The PDK used here is ASAP7 with modified .lib files: the timing, capacitance and power values were changed, while the .lef, .gds and wire RC files are unchanged. All results below are for the modified .lib, and differ from what the original PDK gives.

## config.mk

```make
export PLATFORM = asap7
export DESIGN_NAME = timing_sequencer
export DESIGN_NICKNAME = d
export VERILOG_FILES = /design/src/rtl/hdcpu_timing_pkg.sv /design/src/rtl/qd_edge_sync.sv /design/src/rtl/timing_sequencer.sv
export SDC_FILE = /design/constraint.sdc
export NUM_CORES = 1
export LEC_CHECK = 0
export ABC_CLOCK_PERIOD_IN_PS = 180
export BC_NLDM_LIB_FILES = /design/modified/asap7sc7p5t_AO_RVT_FF_nldm_211120.lib /design/modified/asap7sc7p5t_INVBUF_RVT_FF_nldm_220122.lib /design/modified/asap7sc7p5t_OA_RVT_FF_nldm_211120.lib /design/modified/asap7sc7p5t_SIMPLE_RVT_FF_nldm_211120.lib /design/modified/asap7sc7p5t_SEQ_RVT_FF_nldm_220123.lib
export BUFFER_PORTS_ARGS = -buffer_cell BUFx2_ASAP7_75t_R
export CAP_MARGIN = 10
export CORE_AREA = 1 1 6.8 7
export CORNER = BC
export DETAILED_ROUTE_END_ITERATION = 16
export DIE_AREA = 0 0 7.8 8
export GPL_ROUTABILITY_DRIVEN = 0
export PLACE_DENSITY = 0.49
export SKIP_LAST_GASP = 1
export SYNTH_ARGS = -nofsm -noshare
export SYNTH_HDL_FRONTEND = slang
export SYNTH_HIERARCHICAL = 1
export SYNTH_MINIMUM_KEEP_SIZE = 0
export SYNTH_SLANG_ARGS = --single-unit
export TNS_END_PERCENT = 100
```

## constraint.sdc

```tcl
# times in ps, capacitances in fF
create_clock -name CLK -period 180 [get_ports CLK]
set_input_delay 0 -clock CLK [delete_from_list [all_inputs] [get_ports CLK]]
set_output_delay 0 -clock CLK [all_outputs]
set_load 0.5 [all_outputs]
```

## src/rtl/hdcpu_timing_pkg.sv

```systemverilog
// Shared types and constants for the timing sequencer.
//   state_e    : sequencer state (HALT, RUN)
//   PH_T*      : phase register encoding
//   W_*        : one-hot beat values, W[3:1] mapped onto bits [2:0]
//   next_beat  : beat chosen at the beat-end cycle from SHORT/LONG
package hdcpu_timing_pkg;

    typedef enum logic {
        HALT = 1'b0,
        RUN  = 1'b1
    } state_e;

    localparam logic [1:0] PH_T1 = 2'd0;
    localparam logic [1:0] PH_T2 = 2'd1;
    localparam logic [1:0] PH_T3 = 2'd2;

    localparam logic [2:0] W_1 = 3'b001;
    localparam logic [2:0] W_2 = 3'b010;
    localparam logic [2:0] W_3 = 3'b100;

    // SHORT only matters in W1 and wins over LONG there; LONG only matters in W2.
    // Any illegal beat value recovers to W1 so W can never stay zero or multi-hot.
    function automatic logic [2:0] next_beat(input logic [2:0] w,
                                             input logic       short_req,
                                             input logic       long_req);
        logic [2:0] nb;
        nb = W_1;
        case (w)
            W_1:     nb = short_req ? W_1 : W_2;
            W_2:     nb = long_req  ? W_3 : W_1;
            W_3:     nb = W_1;
            default: nb = W_1;
        endcase
        return nb;
    endfunction

endpackage

```

## src/rtl/qd_edge_sync.sv

```systemverilog
// QD start-button conditioning: synchronizer, debounce filter, rising-edge pulse.
// Ports:
//   clk_i    in  system clock
//   clr_n_i  in  synchronous active-low reset
//   qd_i     in  raw asynchronous button level
//   edge_o   out one-cycle pulse when the filtered level rises
// A new level is accepted after DEBOUNCE_CNT consecutive synced samples that
// differ from the current filtered level; any agreeing sample restarts the count.
module qd_edge_sync #(
    parameter int SYNC_STAGES  = 2,
    parameter int DEBOUNCE_CNT = 4
) (
    input  logic clk_i,
    input  logic clr_n_i,
    input  logic qd_i,
    output logic edge_o
);

    localparam int             DW      = (DEBOUNCE_CNT > 1) ? $clog2(DEBOUNCE_CNT) : 1;
    localparam logic [DW-1:0]  DB_LOAD = DW'(DEBOUNCE_CNT - 1);

    logic [SYNC_STAGES-1:0] sync_q, sync_d;
    logic [DW-1:0]          db_cnt_q, db_cnt_d;
    logic                   level_q, level_d;
    logic                   level_dly_q;
    logic                   synced;

    assign synced = sync_q[SYNC_STAGES-1];

    // Down-counter: reloaded whenever the synced input agrees with the filtered
    // level, terminal count on the DEBOUNCE_CNT-th disagreeing sample.
    always_comb begin
        sync_d   = {sync_q[SYNC_STAGES-2:0], qd_i};
        level_d  = level_q;
        db_cnt_d = db_cnt_q;
        if (synced == level_q) begin
            db_cnt_d = DB_LOAD;
        end else if (db_cnt_q == '0) begin
            level_d  = synced;
            db_cnt_d = DB_LOAD;
        end else begin
            db_cnt_d = db_cnt_q - DW'(1);
        end
    end

    always_ff @(posedge clk_i) begin
        if (!clr_n_i) begin
            sync_q      <= '0;
            db_cnt_q    <= DB_LOAD;
            level_q     <= 1'b0;
            level_dly_q <= 1'b0;
        end else begin
            sync_q      <= sync_d;
            db_cnt_q    <= db_cnt_d;
            level_q     <= level_d;
            level_dly_q <= level_q;
        end
    end

    assign edge_o = level_q & ~level_dly_q;

endmodule

```

## src/rtl/timing_sequencer.sv

```systemverilog
// Beat/phase generator answering the controller's SHORT/LONG/STOP handshake.
// Ports:
//   CLK      in  system clock
//   CLR      in  synchronous active-low reset
//   QD       in  start button (asynchronous level); accepted rising edge starts/resumes
//   SHORT    in  end the cycle after W1 (sampled at beat-end only)
//   LONG     in  extend the cycle to W3 (sampled at beat-end only)
//   STOP     in  halt after the current beat (sampled at beat-end only)
//   DP       in  single-step: treated as STOP at beat-end (only with TIMING_SINGLE_STEP_EN)
//   T1..T3   out one-hot phase strobes, all low while halted
//   W        out one-hot beat W[3:1]
//   RUNNING  out high while phases are issued
// Build option: define TIMING_SINGLE_STEP_EN to add the DP input.
//
// state | meaning
// ------+---------------------------------------------------------------
// HALT  | no phases issued, W held; waits for an accepted QD rising edge
// RUN   | T1 -> T2 -> T3, PHASE_CYCLES cycles each; beat chosen at T3 end
module timing_sequencer
    import hdcpu_timing_pkg::*;
#(
    parameter int PHASE_CYCLES = 1,
    parameter int SYNC_STAGES  = 2,
    parameter int DEBOUNCE_CNT = 4
) (
    input  logic       CLK,
    input  logic       CLR,
    input  logic       QD,
    input  logic       SHORT,
    input  logic       LONG,
    input  logic       STOP,
`ifdef TIMING_SINGLE_STEP_EN
    input  logic       DP,
`endif
    output logic       T1,
    output logic       T2,
    output logic       T3,
    output logic [2:0] W,
    output logic       RUNNING
);

    localparam int            CW      = (PHASE_CYCLES > 1) ? $clog2(PHASE_CYCLES) : 1;
    localparam logic [CW-1:0] PC_LAST = CW'(PHASE_CYCLES - 1);

    state_e        state_q, state_d;
    logic [1:0]    phase_q, phase_d;
    logic [CW-1:0] pcnt_q, pcnt_d;
    logic [2:0]    w_q, w_d;
    logic          start_q, start_d;
    logic          qd_edge;
    logic          halt_req;
    logic          phase_last;

    qd_edge_sync #(
        .SYNC_STAGES  (SYNC_STAGES),
        .DEBOUNCE_CNT (DEBOUNCE_CNT)
    ) u_qd_edge_sync (
        .clk_i   (CLK),
        .clr_n_i (CLR),
        .qd_i    (QD),
        .edge_o  (qd_edge)
    );

`ifdef TIMING_SINGLE_STEP_EN
    assign halt_req = STOP | DP;
`else
    assign halt_req = STOP;
`endif

    assign phase_last = (pcnt_q == PC_LAST);

    always_comb begin
        state_d = state_q;
        phase_d = phase_q;
        pcnt_d  = pcnt_q;
        w_d     = w_q;
        // Edges are only captured while halted. While running (including the
        // beat-end cycle that samples STOP) they are dropped, never queued.
        start_d = qd_edge && (state_q == HALT);

        case (state_q)
            HALT: begin
                pcnt_d  = '0;
                phase_d = PH_T1;
                if (start_q) begin
                    state_d = RUN;
                end
            end
            RUN: begin
                if (phase_last) begin
                    pcnt_d = '0;
                    case (phase_q)
                        PH_T1:   phase_d = PH_T2;
                        PH_T2:   phase_d = PH_T3;
                        default: begin
                            // Beat-end cycle: the only place SHORT/LONG/STOP are looked at.
                            phase_d = PH_T1;
                            w_d     = next_beat(w_q, SHORT, LONG);
                            if (halt_req) begin
                                state_d = HALT;
                            end
                        end
                    endcase
                end else begin
                    pcnt_d = pcnt_q + CW'(1);
                end
            end
            default: begin
                state_d = HALT;
                phase_d = PH_T1;
                pcnt_d  = '0;
            end
        endcase
    end

    always_ff @(posedge CLK) begin
        if (!CLR) begin
            state_q <= HALT;
            phase_q <= PH_T1;
            pcnt_q  <= '0;
            w_q     <= W_1;
            start_q <= 1'b0;
        end else begin
            state_q <= state_d;
            phase_q <= phase_d;
            pcnt_q  <= pcnt_d;
            w_q     <= w_d;
            start_q <= start_d;
        end
    end

    assign RUNNING = (state_q == RUN);
    assign T1      = RUNNING && (phase_q == PH_T1);
    assign T2      = RUNNING && (phase_q == PH_T2);
    assign T3      = RUNNING && (phase_q == PH_T3);
    assign W       = w_q;

endmodule

```

## asap7_excerpts/config.mk

```make
# Some lines of asap7/config.mk
# A value set with ?= is a default, which the design's own settings replace.
export DONT_USE_CELLS          = *x1p*_ASAP7* *xp*_ASAP7*
export DONT_USE_CELLS          += SDF* ICG*
export IO_PLACER_H             ?= M4
export IO_PLACER_V             ?= M5
export MIN_ROUTING_LAYER       ?= M2
export MIN_CLK_ROUTING_LAYER   ?= M4
export MAX_ROUTING_LAYER       ?= M7
```

## asap7_excerpts/tech.lef

```lef
# Some lines of asap7/lef/asap7_tech_1x_201209.lef
LAYER M1
  TYPE ROUTING ;
  DIRECTION VERTICAL ;
  PITCH 0.036 ;
  WIDTH 0.018 ;
END M1
LAYER M2
  TYPE ROUTING ;
  DIRECTION HORIZONTAL ;
  WIDTH 0.018 ;
  PITCH 0.045 0.036 ;
END M2
LAYER M3
  TYPE ROUTING ;
  DIRECTION VERTICAL ;
  PITCH 0.036 ;
  WIDTH 0.018 ;
END M3
LAYER M4
  TYPE ROUTING ;
  DIRECTION HORIZONTAL ;
  PITCH 0.048 ;
  WIDTH 0.024 ;
END M4
LAYER M5
  TYPE ROUTING ;
  DIRECTION VERTICAL ;
  PITCH 0.048 ;
  WIDTH 0.024 ;
END M5
LAYER M6
  TYPE ROUTING ;
  DIRECTION HORIZONTAL ;
  PITCH 0.064 ;
  WIDTH 0.032 ;
END M6
LAYER M7
  TYPE ROUTING ;
  DIRECTION VERTICAL ;
  PITCH 0.064 ;
  WIDTH 0.032 ;
  TYPE ROUTING ;
  DIRECTION VERTICAL ;
END M7
# Some lines of asap7/lef/asap7sc7p5t_28_R_1x_220121a.lef
SITE asap7sc7p5t
  CLASS CORE ;
  SIZE 0.054 BY 0.270 ;
END asap7sc7p5t
```

## asap7_excerpts/setRC.tcl

```tcl
# Some lines of asap7/setRC.tcl
# kohm/um and fF/um, for estimates until the routed wires are extracted.
set_layer_rc -layer M2 -resistance 4.62311E-02 -capacitance 1.84542E-01
set_layer_rc -layer M3 -resistance 3.63251E-02 -capacitance 1.53955E-01
set_layer_rc -layer M4 -resistance 2.03083E-02 -capacitance 1.89434E-01
set_layer_rc -layer M5 -resistance 1.93005E-02 -capacitance 1.71593E-01
set_layer_rc -layer M6 -resistance 1.18619E-02 -capacitance 1.76146E-01
set_layer_rc -layer M7 -resistance 1.25311E-02 -capacitance 1.47030E-01
set_wire_rc -signal -resistance 3.23151E-02 -capacitance 1.73323E-01
set_wire_rc -clock -resistance 5.13971E-02 -capacitance 1.44549E-01
```

## asap7_excerpts/modified/cells.lib

```liberty
/* modified .lib: these are not the original PDK's values */
/* An excerpt, not the whole library; the values are the modified ones that the flow read. Cells:
   for some kinds of gate, the type with the most instances after synthesis of run 1. Some cells of
   the worst setup path after layout of run 1 are included. Delay tables are given for some arcs of
   that path, cut to the rows and columns near its slews and loads. Of an arc's conditions, only
   those that set its delay on the path are kept. Further tables are examples, with their first few
   index points only. Units and nominal conditions, the same in each file, are given once.
   Everything else is left out. */
/* /design/modified/asap7sc7p5t_AO_RVT_FF_nldm_211120.lib (modified) */
library (asap7sc7p5t_AO_RVT_FF_nldm_211120) {
  delay_model : table_lookup;
  capacitive_load_unit (1,ff);
  leakage_power_unit : "1pW";
  time_unit : "1ps";
  voltage_unit : "1V";
  nom_voltage : 0.77;
  lu_table_template (delay_template_7x7_x1) {
    variable_1 : input_net_transition;
    variable_2 : total_output_net_capacitance;
  }
  cell (AO32x1_ASAP7_75t_R) {
    area : 0.11664;
    pin (Y) {
      direction : output;
      function : "(A1 * A2 * A3) + (B1 * B2)";
      timing () {
        related_pin : "B1";
        timing_sense : positive_unate;
        timing_type : combinational;
        when : "(A1 * A2 * !A3 * B2)";
        cell_fall (delay_template_7x7_x1) {
          index_1 ("10, 20");
          index_2 ("0.72, 1.44");
          values ( \
            "23.9094, 26.6179", \
            "27.3117, 30.017" \
          );
        }
      }
    }
    pin (A1) {
      direction : input;
      capacitance : 0.66712;
    }
    pin (A2) {
      direction : input;
      capacitance : 0.563684;
    }
    pin (A3) {
      direction : input;
      capacitance : 0.620938;
    }
    pin (B1) {
      direction : input;
      capacitance : 0.583091;
    }
    pin (B2) {
      direction : input;
      capacitance : 0.531707;
    }
  }
  cell (AOI211x1_ASAP7_75t_R) {
    area : 0.17496;
    leakage_power () {
      value : 83.0044;
    }
    pin (Y) {
      direction : output;
      function : "(!A1 * !B * !C) + (!A2 * !B * !C)";
    }
    pin (A1) {
      direction : input;
      capacitance : 1.09892;
    }
    pin (A2) {
      direction : input;
      capacitance : 1.1964;
    }
    pin (B) {
      direction : input;
      capacitance : 1.17009;
    }
    pin (C) {
      direction : input;
      capacitance : 1.27162;
    }
  }
}
/* /design/modified/asap7sc7p5t_INVBUF_RVT_FF_nldm_220122.lib (modified) */
library (asap7sc7p5t_INVBUF_RVT_FF_nldm_211120) {
  lu_table_template (delay_template_7x7_x1) {
    variable_1 : input_net_transition;
    variable_2 : total_output_net_capacitance;
  }
  power_lut_template (power_template_7x7_x1) {
    variable_1 : input_transition_time;
    variable_2 : total_output_net_capacitance;
  }
  cell (BUFx2_ASAP7_75t_R) {
    area : 0.0729;
    leakage_power () {
      value : 188.744;
    }
    pin (Y) {
      direction : output;
      function : "A";
    }
    pin (A) {
      direction : input;
      capacitance : 0.502027;
    }
  }
  cell (BUFx3_ASAP7_75t_R) {
    area : 0.08748;
    pin (Y) {
      direction : output;
      function : "A";
      timing () {
        related_pin : "A";
        timing_sense : positive_unate;
        timing_type : combinational;
        cell_fall (delay_template_7x7_x1) {
          index_1 ("20, 40, 80, 160");
          index_2 ("1.44, 2.88");
          values ( \
            "24.2978, 26.6131", \
            "30.8979, 33.3986", \
            "40.2016, 42.9098", \
            "52.9407, 55.9371" \
          );
        }
      }
    }
    pin (A) {
      direction : input;
      capacitance : 0.603356;
    }
  }
  cell (INVx1_ASAP7_75t_R) {
    area : 0.04374;
    leakage_power () {
      value : 35.8778;
    }
    pin (Y) {
      direction : output;
      function : "!A";
      timing () {
        related_pin : "A";
        timing_sense : negative_unate;
        timing_type : combinational;
        cell_rise (delay_template_7x7_x1) {
          index_1 ("5, 10");
          index_2 ("0.72, 1.44");
          values ( \
            "6.58952, 9.09509", \
            "8.46473, 11.2287" \
          );
        }
      }
      internal_power () {
        related_pin : "A";
        rise_power (power_template_7x7_x1) {
          index_1 ("5, 10, 20");
          index_2 ("0.72, 1.44");
          values ( \
            "0.212315, 0.218665", \
            "0.204423, 0.208245", \
            "0.20718, 0.208673" \
          );
        }
      }
    }
    pin (A) {
      direction : input;
      capacitance : 0.546973;
    }
  }
}
/* /design/modified/asap7sc7p5t_OA_RVT_FF_nldm_211120.lib (modified) */
library (asap7sc7p5t_OA_RVT_FF_nldm_211120) {
  lu_table_template (delay_template_7x7_x1) {
    variable_1 : input_net_transition;
    variable_2 : total_output_net_capacitance;
  }
  cell (OA211x2_ASAP7_75t_R) {
    area : 0.11664;
    leakage_power () {
      value : 205.457;
    }
    pin (Y) {
      direction : output;
      function : "(A1 * B * C) + (A2 * B * C)";
    }
    pin (A1) {
      direction : input;
      capacitance : 0.551989;
    }
    pin (A2) {
      direction : input;
      capacitance : 0.581827;
    }
    pin (B) {
      direction : input;
      capacitance : 0.445757;
    }
    pin (C) {
      direction : input;
      capacitance : 0.456206;
    }
  }
  cell (OAI21x1_ASAP7_75t_R) {
    area : 0.11664;
    pin (Y) {
      direction : output;
      function : "(!A1 * !A2) + (!B)";
      timing () {
        related_pin : "A2";
        timing_sense : negative_unate;
        timing_type : combinational;
        cell_rise (delay_template_7x7_x1) {
          index_1 ("10, 20, 40");
          index_2 ("0.72, 1.44");
          values ( \
            "10.4684, 12.7348", \
            "12.6405, 15.2294", \
            "15.7908, 18.9522" \
          );
        }
      }
    }
    pin (A1) {
      direction : input;
      capacitance : 1.26399;
    }
    pin (A2) {
      direction : input;
      capacitance : 1.1005;
    }
    pin (B) {
      direction : input;
      capacitance : 1.40647;
    }
  }
}
/* /design/modified/asap7sc7p5t_SIMPLE_RVT_FF_nldm_211120.lib (modified) */
library (asap7sc7p5t_SIMPLE_RVT_FF_nldm_250407) {
  lu_table_template (delay_template_7x7) {
    variable_1 : input_net_transition;
    variable_2 : total_output_net_capacitance;
  }
  power_lut_template (power_template_7x7) {
    variable_1 : input_transition_time;
    variable_2 : total_output_net_capacitance;
  }
  cell (AND2x2_ASAP7_75t_R) {
    area : 0.08748;
    cell_leakage_power : 147.137;
    leakage_power () {
      value : 147.137;
    }
    pin (Y) {
      direction : output;
      function : "(A * B)";
      timing () {
        related_pin : "A";
        timing_sense : positive_unate;
        timing_type : combinational;
        cell_rise (delay_template_7x7) {
          index_1 ("5, 10");
          index_2 ("1.44, 2.88, 5.76");
          values ( \
            "18.6179, 21.8059, 27.3051", \
            "19.8606, 23.0455, 28.5375" \
          );
        }
      }
      internal_power () {
        related_pin : "B";
        rise_power (power_template_7x7) {
          index_1 ("5, 10, 20");
          index_2 ("1.44, 2.88");
          values ( \
            "0.993255, 1.02642", \
            "0.978236, 1.00723", \
            "0.959335, 0.977268" \
          );
        }
      }
    }
    pin (A) {
      direction : input;
      capacitance : 0.520285;
    }
    pin (B) {
      direction : input;
      capacitance : 0.53085;
    }
  }
  cell (NAND2x1_ASAP7_75t_R) {
    area : 0.08748;
    cell_leakage_power : 143.855;
    leakage_power () {
      value : 143.855;
    }
    pin (Y) {
      direction : output;
      function : "(!A) + (!B)";
      timing () {
        related_pin : "A";
        timing_sense : negative_unate;
        timing_type : combinational;
        cell_rise (delay_template_7x7) {
          index_1 ("5, 10, 20");
          index_2 ("0.72, 1.44, 2.88");
          values ( \
            "11.6324, 14.6358, 20.474", \
            "14.091, 17.1123, 22.9902", \
            "18.4414, 22.0363, 28.146" \
          );
        }
      }
    }
    pin (A) {
      direction : input;
      capacitance : 0.906343;
    }
    pin (B) {
      direction : input;
      capacitance : 0.907662;
    }
  }
  cell (NOR2x2_ASAP7_75t_R) {
    area : 0.1458;
    cell_leakage_power : 107.346;
    leakage_power () {
      value : 107.346;
    }
    pin (Y) {
      direction : output;
      function : "(!A * !B)";
      timing () {
        related_pin : "A";
        timing_sense : negative_unate;
        timing_type : combinational;
        cell_rise (delay_template_7x7) {
          index_1 ("5, 10, 20");
          index_2 ("1.44, 2.88, 5.76");
          values ( \
            "6.96629, 8.93306, 12.7734", \
            "8.19213, 10.2273, 14.091", \
            "9.77504, 12.2095, 16.4974" \
          );
        }
      }
    }
    pin (A) {
      direction : input;
      capacitance : 2.29806;
    }
    pin (B) {
      direction : input;
      capacitance : 2.42697;
    }
  }
  cell (OR2x6_ASAP7_75t_R) {
    area : 0.17496;
    pin (Y) {
      direction : output;
      function : "(A) + (B)";
      timing () {
        related_pin : "B";
        timing_sense : positive_unate;
        timing_type : combinational;
        cell_fall (delay_template_7x7) {
          index_1 ("10, 20");
          index_2 ("2.88, 5.76");
          values ( \
            "25.4595, 28.0832", \
            "28.4814, 31.0991" \
          );
        }
      }
    }
    pin (A) {
      direction : input;
      capacitance : 1.2799;
    }
    pin (B) {
      direction : input;
      capacitance : 1.27444;
    }
  }
  cell (OR3x2_ASAP7_75t_R) {
    area : 0.10206;
    cell_leakage_power : 161.095;
    leakage_power () {
      value : 161.095;
    }
    pin (Y) {
      direction : output;
      function : "(A) + (B) + (C)";
    }
    pin (A) {
      direction : input;
      capacitance : 0.752757;
    }
    pin (B) {
      direction : input;
      capacitance : 0.705104;
    }
    pin (C) {
      direction : input;
      capacitance : 0.739919;
    }
  }
  cell (XNOR2x1_ASAP7_75t_R) {
    area : 0.17496;
    cell_leakage_power : 182.858;
    leakage_power () {
      value : 182.858;
    }
    pin (Y) {
      direction : output;
      function : "(A * B) + (!A * !B)";
      timing () {
        related_pin : "A";
        timing_sense : non_unate;
        timing_type : combinational;
        cell_rise (delay_template_7x7) {
          index_1 ("5, 10, 20");
          index_2 ("0.72, 1.44, 2.88");
          values ( \
            "10.1564, 12.8702, 18.0851", \
            "12.3047, 14.9674, 20.178", \
            "15.6969, 18.9978, 24.5656" \
          );
        }
      }
    }
    pin (A) {
      direction : input;
      capacitance : 1.46266;
    }
    pin (B) {
      direction : input;
      capacitance : 1.47834;
    }
  }
}
/* /design/modified/asap7sc7p5t_SEQ_RVT_FF_nldm_220123.lib (modified) */
library (asap7sc7p5t_SEQ_RVT_FF_nldm_220123) {
  lu_table_template (delay_template_7x7) {
    variable_1 : input_net_transition;
    variable_2 : total_output_net_capacitance;
  }
  power_lut_template (passive_power_template_7x1) {
    variable_1 : input_transition_time;
  }
  cell (DFFHQNx1_ASAP7_75t_R) {
    area : 0.2916;
    leakage_power () {
      value : 316.466;
    }
    pin (QN) {
      direction : output;
      function : "IQN";
    }
    pin (CLK) {
      direction : input;
      capacitance : 0.475029;
      internal_power () {
        when : "(!D * !QN)";
        fall_power (passive_power_template_7x1) {
          index_1 ("5, 10");
          values ( \
            "1.27009, 1.25984" \
          );
        }
      }
    }
    pin (D) {
      direction : input;
      capacitance : 0.565429;
    }
    ff (IQN,IQNN) {
      clocked_on : "CLK";
      next_state : "!D";
    }
  }
  cell (DFFHQNx2_ASAP7_75t_R) {
    area : 0.30618;
    pin (QN) {
      direction : output;
      function : "IQN";
      timing () {
        related_pin : "CLK";
        timing_sense : non_unate;
        timing_type : rising_edge;
        cell_fall (delay_template_7x7) {
          index_1 ("20, 40");
          index_2 ("2.88, 5.76, 11.52, 23.04");
          values ( \
            "64.6829, 73.424, 86.544, 107.74", \
            "69.9784, 78.7141, 91.8321, 113.033" \
          );
        }
      }
    }
    pin (CLK) {
      direction : input;
      capacitance : 0.474983;
    }
    pin (D) {
      direction : input;
      capacitance : 0.565613;
    }
    ff (IQN,IQNN) {
      clocked_on : "CLK";
      next_state : "!D";
    }
  }
}
```

(results with the modified .lib)
Word level (Yosys, flattened, before mapping)
Cells that the tools add are included.
{ "op_classes": {"add_sub_neg": 2, "eq_ne": 6, "n_mux": 13, "bitwise_logic": 7, "reduce_logical": 10} }
{ "ops": {"columns": ["operator", "n"], "rows": [
  ["$pmux 2 s2", 2],
  ["$not 1->1", 6],
  ["$pmux 3 s2", 1],
  ["$mux 1", 5],
  ["$logic_and 1x1->1", 4],
  ["$logic_not 2->1", 2],
  ["$mux 2", 2],
  ["$pmux 1 s2", 2],
  ["$eq 3x1->1 const B", 1],
  ["$eq 3x2->1 const B", 1],
  ["$mux 3", 1],
  ["$reduce_and 3->1", 1],
  ["$reduce_or 3->1", 1],
  ["$eq 2x1->1 const B", 1],
  ["$eq 2x2->1 const B", 1],
  ["$ne 2x2->1 const B", 1],
  ["$reduce_and 2->1", 1],
  ["$reduce_or 2->1", 1],
  ["$sub 2x1->2 const B", 1],
  ["$add 1x1->1 const B", 1],
  ["$and 1x1->1", 1],
  ["$eq 1x1->1", 1]
]} }
{ "totals": {"reg_bits": 14, "inputBits": 6, "output_inout_bits": 7, "word_cells": 47} }

Logic depth before layout (Yosys ltp)
Gate-level depths: netlist of run 1.
{ "depth": {"depth_word": 5, "ltp_mapped": 4, "mapped_depth_nobuf": 3} }

Modules after synthesis
Netlist of run 1, hierarchy kept.
{ "by_module_without_submodules": {"columns": ["module", "n_inst", "cells_per_inst", "area_each_um2", "seq_area_each_um2"], "rows": [
  ["timing_sequencer", 1, 34, 4.782, 2.041],
  ["qd_edge_sync", 1, 19, 3.091, 1.750]
]} }

Worst setup path after synthesis of run 1
OpenSTA, ideal clock, no wires.
{ "synth_timing": {"path_type": "flip-flop to flip-flop", "start": "register state_q, in the netlist RUNNING", "end": "register w_q[1], in the netlist W[1]", "setup_ps": 20.3, "arrival_ps": 146.2, "required_ps": 159.7, "path_slack_ps": 13.4, "stages_incl_launch_ff": 4, "period_less_slack_ps": 166.6, "cell_sequence": "DFFHQNx1 NOR2x2 AND5x2 OA21x2"} }
{ "synth_between": {"elab_chain_cells": 1} }
{ "synth_rtl": {"columns": ["item", "line_no", "rtl"], "rows": [
  ["start, declared", "timing_sequencer.sv:45", "state_e state_q, state_d;"],
  ["start signal, assigned", "timing_sequencer.sv:124", "state_q <= state_d;"],
  ["$reduce_and 3->1 (no source line)", null, null],
  ["end signal, assigned", "timing_sequencer.sv:127", "w_q <= w_d;"],
  ["end, declared", "timing_sequencer.sv:48", "logic [2:0] w_q, w_d;"]
]} }
Every way passes these cells.
A chain may end at the register's enable or synchronous reset.

Worst setup path in the final report of run 1
{ "layout_timing": {"start": "register state_q, in the netlist RUNNING", "end": "register w_q[0], in the netlist W[0]"} }
Same word-level chain as after synthesis.

Cells and area after synthesis of run 1, for the excerpt's cell types
{ "synth_cells_by_type": {"columns": ["cell_type", "n", "area_um2"], "rows": [
  ["DFFHQNx1", 13, 3.791],
  ["INVx1", 9, 0.394],
  ["AND2x2", 7, 0.612],
  ["XNOR2x1", 2, 0.350],
  ["OR3x2", 2, 0.204],
  ["NAND2x1", 2, 0.175],
  ["AOI211x1", 1, 0.175],
  ["OR2x6", 1, 0.175],
  ["NOR2x2", 1, 0.146],
  ["AO32x1", 1, 0.117],
  ["OA211x2", 1, 0.117],
  ["OAI21x1", 1, 0.117],
  ["BUFx2", 1, 0.073],
  ["types not in the excerpt (9)", 11, 1.429],
  ["all cells", 53, 7.873]
]} }

Slew, load and delay along the final worst setup path of run 1
With extracted wires. A load is pins plus wire; the timer also models wire resistance, so a delay can differ from the table's value at that load.
{ "layout_launch": {"path_type": "flip-flop to flip-flop", "launch_clock_arrival_ps": 43.6} }
{ "layout_path_arcs": {"columns": ["cell_type", "arc", "edges", "input_wire_delay_ps", "input_slew_ps", "load_fF", "cell_delay_ps"], "rows": [
  ["DFFHQNx2", "CLK -> QN", "rise -> fall", 0.0, 23.7, 6.70, 76.3],
  ["BUFx3", "A -> Y", "fall -> fall", 0.6, 42.5, 1.33, 31.3],
  ["OR2x6", "B -> Y", "fall -> fall", 0.1, 10.1, 2.92, 25.5],
  ["AO32x1", "B1 -> Y", "fall -> fall", 0.2, 11.6, 1.22, 26.3],
  ["OAI21x1", "A2 -> Y", "fall -> rise", 0.1, 12.3, 0.63, 10.7]
]} }
{ "layout_path_end": {"arrival_ps": 214.6, "required_ps": 213.3, "path_slack_ps": -1.3} }

(results with the modified .lib)
==> results of run 1 <==
registers in the layout (all words and copies together), names as in the netlist:
register and count:
RUNNING 1, u_qd_edge_sync/level_q 1, phase_q 2, u_qd_edge_sync/level_dly_q 1, u_qd_edge_sync/sync_q 2, u_qd_edge_sync/db_cnt_q 2, start_q 1, W 3
layout by cell type (no fill, tap or decap), types with 2 or more instances in the layout:
cell,synthesis,routed
BUFx2,1,23
BUFx3,0,5
XNOR2x1,2,2
INVx1,9,9
AND3x1,3,3
DFFHQNx1,13,11
AND2x4,1,2
DFFHQNx2,0,2
NAND2x1,2,2
AND3x4,1,2
OR3x2,2,2
AND2x2,7,6
how the worst max path moves through the flow:
stage	to	cells past startpoint	start	slack (ps)
after detailed placement	W[1]	3	RUNNING	10
after floorplan	W[1]	3	RUNNING	13
after global placement	W[1]	3	RUNNING	11
after global routing	T2	3	RUNNING	-6
after CTS	T1	3	RUNNING	-3
final	W[0]	4	RUNNING	-1
worst register-to-register path: stages, from the launching register on:
cell      delay [ps]
DFFHQNx2          76
BUFx3             32
OR2x6             26
AO32x1            26
OAI21x1           11
through the flow:
step | setup TNS, ps | total power [mW] | instance area [µm²]
3_5_place_dp | 0 | 0.206 | 9.90
5_1_grt | -18.4 | 0.275 | 11.5
2_1_floorplan | 0 | 0.203 | 7.87
3_3_place_gp | 0 | 0.206 | 9.90
6_report | -1.31 | 0.269 | 11.5
4_1_cts | -5.25 | 0.271 | 11.2
metal layers:
layer | GRT usage | vias up | wire length, µm
M7 | 0 | - | 0
M3 | 0.0443 | 25 | 51
M2 | 0.0577 | 266 | 57
M6 | 0 | 0 | 0
M5 | 0.0132 | 0 | 3
M1 | - | 222 | -
M4 | 0.0224 | 7 | 15
final cells by class:
cell class	instances	area share
Clock buffer	4	0.0254
Inverter	10	0.0419
Multi-Input combinational cell	29	0.321
Sequential cell	13	0.333
Tap cell	42	0.107
Timing Repair Buffer	25	0.172
power breakdown:
group / leakage (nW) / switching [mW] / internal, mW
Clock: 0.377 / 0.0337 / 0.0328
Combinational: 8.92 / 0.00454 / 0.00795
Sequential: 4.43 / 0.000869 / 0.189
kinds of logic after synthesis:
logic type | after synthesis
simple gates | 21
flops | 13
buf+inv | 11
compound gates | 6
xor+xnor | 2
cell usage after synthesis (2+ instances only):
cell,n,area (µm²)
AND2x2,7,0.612
AND3x1,3,0.262
DFFHQNx1,13,3.79
INVx1,9,0.394
NAND2x1,2,0.175
OR3x2,2,0.204
XNOR2x1,2,0.350
timing repair:
item | 4_1_cts | 5_1_grt
resized for setup | 5 | 3
hold buffers | 10 | 0
setup buffers | 1 | 2
pin swaps | 3 | 2
hold endpoints to repair | 11 | 0
endpoints found under the setup margin | 3 | 5
==> results.yml, run 1 <==
placed_design:
  place.port_buffers: 12
  dpl_worst_slack_ps: 9.78
  place_hpwl_um: 89
  dp_cells: 106
timing:
  fmax_ghz: 5.52
  slew_violations: 0
  hold-worst-slack_ps: 7.27
  fin_skew_ps: 2.39
  relSlewSlack: 0.860
  worst_slew_pin_slew_ps: 44.7
  rsz0062_at_grt: "true"
  finalHoldViolCount: 0
  worst_slack_ps: -1.31
  post-route-period-util: 1.01
  fin_crit_ps: 181
  setup_viol_count_final: 1
final_layout:
  multi_input_comb_area_um2: 3.69
  antennaDiodeCount: 0
  layout.nets: 88
  ratio_of_cells_with_drive_above_1_in_the_final_layout: 0.605
  synthToLayoutAreaGrowth_pct: 45.7
  final.fill_count: 164
  final-instance-count-excl-fill: 123
  post-route-util: 0.354
  ff_latch_area_um2: 3.82
cts:
  cts_sinks: 13
  cts_tree: "built"
  h-tree-depth: 1
  clk_root_buffer_cell: "BUFx2"
  max-clock-path-buffers: 2
  cts_buffers: 3
  clkTransAtPathRegs_ps: 24
  clk-insertion-delay-late_ps: 44
yosys:
  post_synth_fa_ha_maj_area_fraction: 0
  synth_nets: 59
  yosysSeqAreaShare: 0.481
  synthCells: 53
  ys_types: 22
  synth.cell_area_um2: 7.87
  synth_async_sr_flop_share: 0
  main_combinational_cell_family_by_area_after_synthesis: "simple AND/OR/NAND/NOR gates"
  synth_compound_gate_area_share: 0.0981
  yosysWarningCount: 33
  ys_seq_elements: 13
  syn_avg_cell_area_um2: 0.149
  fraction_of_synthesized_cell_area_in_xor_and_xnor_cells: 0.0444
  synth_simple_gate_area_frac: 0.306
  yosys_most_used_dff: "DFFHQNx1"
worst_setup_path:
  ff2ff_path_depth: 4
  capturing_element_type_of_the_critical_path: "flip-flop"
  worst-r2r-setup-slack_ps: -1
  required_ps: 213
  regToRegEndpoint: "W[0]"
  crit_family: "flip-flops"
  crit_path_max_incr_delay_ps: 76
  reg_to_reg_start: "RUNNING"
  cells_along_the_critical_path: "BUFx3, OR2x6, AO32x1, OAI21x1"
  setup.worst_path.class: "flip-flop to flip-flop"
  worst-path-max-fanout: 5
  critPathBufInv: 1
  cp.arrival_ps: 215
  cp-start-kind: "flip-flop"
  cpMaxStageDelayCell: "DFFHQNx2"
job:
  drv_cap: 0
die:
  core.rowCount: 21
  die-height_um: 8
  io_pins: 13
  die_area_um2: 62.4
  floorplan.initialDensity: 0.243
  core_area_um2: 32.5
  fp.dieW_um: 7.80
routing:
  routed-via-count: 520
  drt_first_pass_iters: 4
  postRouteWirelength_um: 127
  route.detailed.vias_per_inst: 4.23
  drt-initial-drc-count: 8
  drt-wirelength-per-cell_um: 1.03
  number_of_routed_nets_with_antenna_violations: 0
  post-route-drc-count: 0
worst_hold_path:
  holdPathStages: 4
  timing.hold.worst.start: "SHORT"
  hold_end: "W[1]"
  min-delay-path-class: "primary input to flip-flop"
grt:
  grt.overflow.total: 0
  grt.total_usage: 0.0273
  grt_first_pass_wirelength_um: 211
  grt_pass1_vias: 533
  largest_net_degree_at_the_start_of_global_routing: 8
pwr:
  powerDensity_mw_per_mm2: 23500
  power.ir.vdd_worst_uv: 7310
  power.leakage_nw: 13.7
run_status:
  failed_checks: "setup timing"
  status: "finished with violations"
No activity file was read; power rests on OpenSTA's default activity.
==> run 2: changes to the inputs <==
Settings changed: CORE_AREA 1 1 6.8 7 to 1 1 6.7 6.9, DIE_AREA 0 0 7.8 8 to 0 0 7.7 7.9, PLACE_DENSITY 0.49 to 0.5, SYNTH_HIERARCHICAL 1 to unset, SYNTH_MINIMUM_KEEP_SIZE 0 to unset.
(results with the modified .lib)
==> run 2 against run 1 <==
The run still ends with setup timing unresolved. Register-to-register slack better by 9 ps. Sequential cell count stayed put. Count of clock-buffer cells in the layout is 1 lower. Sequential share of layout area is 0.54 points lower. Largest power group unchanged.
==> results.yml, run 2 <==
run_status:
  status: "finished with violations"
  failed_checks: "setup timing"
yosys:
  synth_async_sr_flop_share: 0
  synthCells: 54
  post_synth_fa_ha_maj_area_fraction: 0
  yosysSeqAreaShare: 0.487
  fraction_of_synthesized_cell_area_in_xor_and_xnor_cells: 0.0412
  ys_types: 18
  synth_nets: 60
  ys_seq_elements: 13
  synth_simple_gate_area_frac: 0.255
  yosys.area.top_type_share: 0.487
  main_combinational_cell_family_by_area_after_synthesis: "simple AND/OR/NAND/NOR gates"
  synth_most_common_cell: "DFFHQNx1"
  yosysWarningCount: 1
  synth.top_cells.by_count: "13 x DFFHQNx1, 7 x INVx1, 6 x AND2x2"
  synth.cell_area_um2: 7.79
  yosys_most_used_dff: "DFFHQNx1"
  yosys-top-cells-area: "DFFHQNx1 49%, AND2x2 6.7%, AND3x1 5.6%, AND3x4 5.2%, AOI211x1 4.5%"
  syn_avg_cell_area_um2: 0.144
  synth_compound_gate_area_share: 0.116
  synth_top_area_cell: "DFFHQNx1"
cts:
  clk-insertion-delay-late_ps: 45
  h-tree-depth: 1
  max-clock-path-buffers: 2
  cts_buffers: 3
  cts_sinks: 13
  clk_root_buffer_cell: "BUFx2"
  cts_tree: "built"
  clkTransAtPathRegs_ps: 26
grt:
  grt.overflow.total: 0
  grt.total_usage: 0.0283
  grt_first_pass_wirelength_um: 215
  grt_pass1_vias: 553
  largest_net_degree_at_the_start_of_global_routing: 9
job:
  drv_cap: 0
routing:
  post-route-drc-count: 0
  routed-via-count: 530
  m4RoutedLength_um: 10
  dr_wl_m3_um: 56
  m2_length_um: 45
  number_of_routed_nets_with_antenna_violations: 0
  drt-wirelength-per-cell_um: 0.921
  route.detailed.vias_per_inst: 4.17
  drt_first_pass_iters: 2
  postRouteWirelength_um: 117
  drt-initial-drc-count: 9
timing:
  fin_crit_ps: 183
  final.setup.tns_ps: -6.61
  post-route-period-util: 1.02
  fin_skew_ps: 3.39
  rsz0062_at_grt: "true"
  setup_viol_count_final: 2
  worst_slew_pin_slew_ps: 40.5
  worst_slack_ps: -3.43
  finalHoldViolCount: 0
  relSlewSlack: 0.873
  slew_violations: 0
  fmax_ghz: 5.45
  hold-worst-slack_ps: 8.20
worst_setup_path:
  crit_family: "flip-flops"
  worstSetupPathDepth: 3
  critPathBufInv: 2
  worst-r2r-setup-slack_ps: 8
  cells_along_the_critical_path: "BUFx6f, AND3x4, BUFx6f"
  regToRegEndpoint: "W[1]"
  required_ps: 180
  cp.arrival_ps: 183
  ff2ff_path_depth: 4
  capturing_element_type_of_the_critical_path: "output pin"
  cpMaxStageDelayCell: "DFFHQNx1"
  launching_instance_or_port_of_the_critical_path: "phase_q[1]"
  worst_path_most_repeated_cell: "BUFx6f"
  cp-start-kind: "flip-flop"
  reg_to_reg_start: "RUNNING"
  worst-path-max-fanout: 3
  setup.worst_path.class: "flip-flop to output pin"
  crit_path_max_incr_delay_ps: 66
die:
  fp.dieW_um: 7.70
  die-height_um: 7.90
  core.rowCount: 21
  die_area_um2: 60.8
  floorplan.initialDensity: 0.242
  io_pins: 13
  core_area_um2: 32.1
pwr:
  netSwitchingFraction: 0.155
  p_total_uw: 269
  powerDensity_mw_per_mm2: 23200
  power.leakage_nw: 14.1
  combinationalPowerShare: 0.051
  seqPwrFrac: 0.706
  clock_power_share: 0.243
  internal_power_uw: 228
  power.ir.vdd_worst_uv: 9060
  switchingPower_uw: 41.6
final_layout:
  antennaDiodeCount: 0
  synthToLayoutAreaGrowth_pct: 49.2
  largest_reg_flops: 3
  layout.cells.most_common_list: "23 x BUFx2, 12 x DFFHQNx1, 7 x INVx1"
  ratio_of_cells_with_drive_above_1_in_the_final_layout: 0.624
  layout.nets: 92
  post-route-util: 0.361
  layout.cells.most_common: "BUFx2"
worst_hold_path:
  holdPathStages: 4
  hold_end: "W[1]"
  timing.hold.worst.start: "SHORT"
  min-delay-path-class: "primary input to flip-flop"
placed_design:
  dpl_worst_slack_ps: 23.4
  place.port_buffers: 12
  place_hpwl_um: 88.2
-- run 2: worst max path at each step --
stage | end | slack (ps)
2_1_floorplan | W[0] | 30
3_3_place_gp | RUNNING | 25
3_5_place_dp | RUNNING | 23
4_1_cts | T2 | -4
5_1_grt | T2 | -9
6_report | T2 | -3
-- run 2: area by class of cell --
cell class	instances	area (µm²)
fill	155	20.5
sequential	13	3.81
multi-input combinational	27	3.27
timing repair buffer	28	2.33
tap	42	1.22
inverter	13	0.700
clock buffer	3	0.219
clock inverter	1	0.0729
-- run 2: cells by family (layout without fill, tap and decap cells) --
logic type | Yosys count | after routing
AOI/OAI and AO/OA | 6 | 6
buffers and inverters | 14 | 45
and+or+nand+nor | 19 | 19
DFF | 13 | 13
xor gates and xnor gates | 2 | 2
-- run 2: power groups by stage --
stage / Clock, mW / Combinational [mW] / Sequential, mW
after detailed placement: 0 / 0.00889 / 0.198
after global routing: 0.0704 / 0.0145 / 0.190
final: 0.0653 / 0.0138 / 0.190
after CTS: 0.0665 / 0.0139 / 0.190
after global placement: 0 / 0.00888 / 0.198
after floorplan: 0 / 0.00645 / 0.198
-- run 2: metal layers --
layer | global-route usage | up-vias | part of all wire
M7 | 0 | - | 0
M6 | 0 | 0 | 0
M5 | 0.0123 | 0 | 0.043
M4 | 0.0212 | 8 | 0.085
M3 | 0.0586 | 23 | 0.48
M2 | 0.0465 | 268 | 0.38
M1 | - | 231 | -
-- run 2: metrics by stage --
stage / std cells / area, µm²
after floorplan: 54 / 7.79
after global placement: 107 / 9.80
after detailed placement: 107 / 9.80
after CTS: 123 / 11.3
after global routing: 127 / 11.6
final: 127 / 11.6
-- run 2: worst register-to-register path, stage by stage, from the launching register on --
cell and delay (ps):
DFFHQNx2 72, BUFx3 31, OR2x2 25, AND2x2 20
AOI211x1 11
-- run 2: what timing repair did --
action                     in CTS  in global routing
gates resized for setup         6                  0
setup endpoints to repair       3                  3
hold endpoints to repair       12                  0
setup buffers                   2                  4
hold buffers                   10                  0
==> run 3: changes to the inputs <==
Settings changed: CELL_PAD_IN_SITES_DETAIL_PLACEMENT set to 0, CELL_PAD_IN_SITES_GLOBAL_PLACEMENT set to 2, CORE_AREA 1 1 6.7 6.9 to 1.2 1.2 6.9 7.1, DIE_AREA 0 0 7.7 7.9 to 0 0 8.1 8.3, PLACE_DENSITY 0.5 to 0.65.
(results with the modified .lib)
==> run 3 against run 2 <==
The flow still finishes with violations (setup timing). First-iteration DRC count up 44%. Count of clock-buffer cells in the layout rose by 1. Fmax rose by 0.17%. Global-route usage fell by 0.24 points. Final cell count fell by 3.1%. Critical path type unchanged. Combinational power down 4%. Sequential share of layout area up 1.3 points. Wire length increased by 4.3%.
==> results.yml, run 3 (synthesized netlist as in run 2, its figures left out) <==
run_status:
  status: "finished with violations"
  failed_checks: "setup timing"
final_layout:
  largest_reg_flops: 3
  layout.cells.most_common: "BUFx2"
  layout.nets: 88
  antennaDiodeCount: 0
  post-route-util: 0.351
  ratio_of_cells_with_drive_above_1_in_the_final_layout: 0.593
  synthToLayoutAreaGrowth_pct: 43.4
  layout.cells.most_common_list: "23 x BUFx2, 12 x DFFHQNx1, 7 x INVx1"
  final.fill_count: 158
job:
  drv_cap: 0
die:
  io_pins: 13
  core_area_um2: 31.8
  die-height_um: 8.30
  floorplan.initialDensity: 0.245
  fp.dieW_um: 8.10
  die_area_um2: 67.2
  core.rowCount: 21
pwr:
  switchingPower_uw: 38.4
  combinationalPowerShare: 0.049
  power.ir.vdd_worst_uv: 7530
  seqPwrFrac: 0.706
  clock_power_share: 0.245
  power.leakage_nw: 13.1
  netSwitchingFraction: 0.142
  internal_power_uw: 231
  powerDensity_mw_per_mm2: 24100
  p_total_uw: 269
worst_setup_path:
  cpMaxStageDelayCell: "DFFHQNx2"
  worst-path-max-fanout: 5
  worst-r2r-setup-slack_ps: 11
  critPathBufInv: 1
  cp-start-kind: "flip-flop"
  crit_family: "flip-flops"
  capturing_element_type_of_the_critical_path: "output pin"
  required_ps: 180
  cells_along_the_critical_path: "NOR2x1, AND2x2, BUFx2"
  crit_path_max_incr_delay_ps: 68
  setup.worst_path.class: "flip-flop to output pin"
  cp.arrival_ps: 183
timing:
  finalHoldViolCount: 0
  fin_crit_ps: 183
  setup_viol_count_final: 1
  worst_slew_pin_slew_ps: 39.9
  post-route-period-util: 1.02
  rsz0062_at_grt: "true"
  relSlewSlack: 0.875
  hold-worst-slack_ps: 2.25
  final.setup.tns_ps: -3.13
  fmax_ghz: 5.46
  fin_skew_ps: 2.16
  worst_slack_ps: -3.13
  slew_violations: 0
routing:
  drt_first_pass_iters: 2
  drt-initial-drc-count: 13
  routed-via-count: 491
  number_of_routed_nets_with_antenna_violations: 0
  drt-wirelength-per-cell_um: 0.992
  post-route-drc-count: 0
  postRouteWirelength_um: 122
  route.detailed.vias_per_inst: 3.99
placed_design:
  dpl_worst_slack_ps: 24.9
  place_hpwl_um: 89.5
  place.port_buffers: 12
cts:
  cts_sinks: 13
  h-tree-depth: 1
  clk_root_buffer_cell: "BUFx2"
  max-clock-path-buffers: 2
  clk-insertion-delay-late_ps: 43
  cts_tree: "built"
  clkTransAtPathRegs_ps: 24
  cts_buffers: 3
grt:
  grt.total_usage: 0.0259
  grt_pass1_vias: 547
  grt_first_pass_wirelength_um: 218
  grt.overflow.total: 0
  largest_net_degree_at_the_start_of_global_routing: 9
worst_hold_path:
  min-delay-path-class: "primary input to flip-flop"
[run 3: changes by cell type in the layout (fill, tap and decap cells not counted), sizes merged]
cell  change
BUF       -3
INV       -1
[run 3: worst paths after layout]
| check | to | from | depth (start not counted) |
|---|---|---|---|
| max | T3 | RUNNING | 3 |
| min reg2reg | start_q | u_qd_edge_sync.level_dly_q | 1 |
| min | u_qd_edge_sync.level_dly_q | CLR | 3 |
| max reg2reg | W[1] | RUNNING | 4 |
[run 3: final cells by class]
type / instances / area (µm²) / share of cell area
clock buffers: 4 / 0.292 / 0.0261
inverters: 13 / 0.700 / 0.0627
multi-input cells: 27 / 3.21 / 0.287
flip-flops and latches: 13 / 3.81 / 0.341
well taps: 42 / 1.22 / 0.110
repair buffers: 24 / 1.94 / 0.174
[run 3: what timing repair did]
action                                  in CTS  in global routing
hold buffers                                 9                  0
setup buffers                                3                  0
endpoints found under the setup margin       3                  3
pin swaps                                    0                  0
endpoints found under the hold margin       12                  0
gates resized for setup                      1                  4
cloned                                       0                  0
[run 3: through the flow]
stage | area [µm²] | std cells
after floorplan | 7.79 | 54
after global placement | 9.80 | 107
after detailed placement | 9.80 | 107
after CTS | 11.0 | 123
after global routing | 11.2 | 123
final | 11.2 | 123
[run 3: worst reg2reg max path: stages (launching register included)]
cell      delay, ps
DFFHQNx2         68
BUFx3            29
OR2x2            25
AND2x2           21
AOI211x1         11
[run 3: power groups by stage]
| stage | Sequential (mW) | Combinational, mW | Clock (mW) |
|---|---|---|---|
| 3_3_place_gp | 0.198 | 0.00890 | 0 |
| 5_1_grt | 0.190 | 0.0140 | 0.0721 |
| 2_1_floorplan | 0.198 | 0.00645 | 0 |
| 3_5_place_dp | 0.198 | 0.00889 | 0 |
| 4_1_cts | 0.190 | 0.0134 | 0.0671 |
| 6_report | 0.190 | 0.0133 | 0.0658 |
[run 3: metal layers]
layer / up-vias / routed length, µm / GRT usage
M7: - / 0 / 0
M6: 0 / 0 / 0
M5: 0 / 5 / 0.0158
M4: 7 / 12 / 0.0168
M3: 17 / 50 / 0.0422
M2: 244 / 53 / 0.0544
M1: 223 / - / -
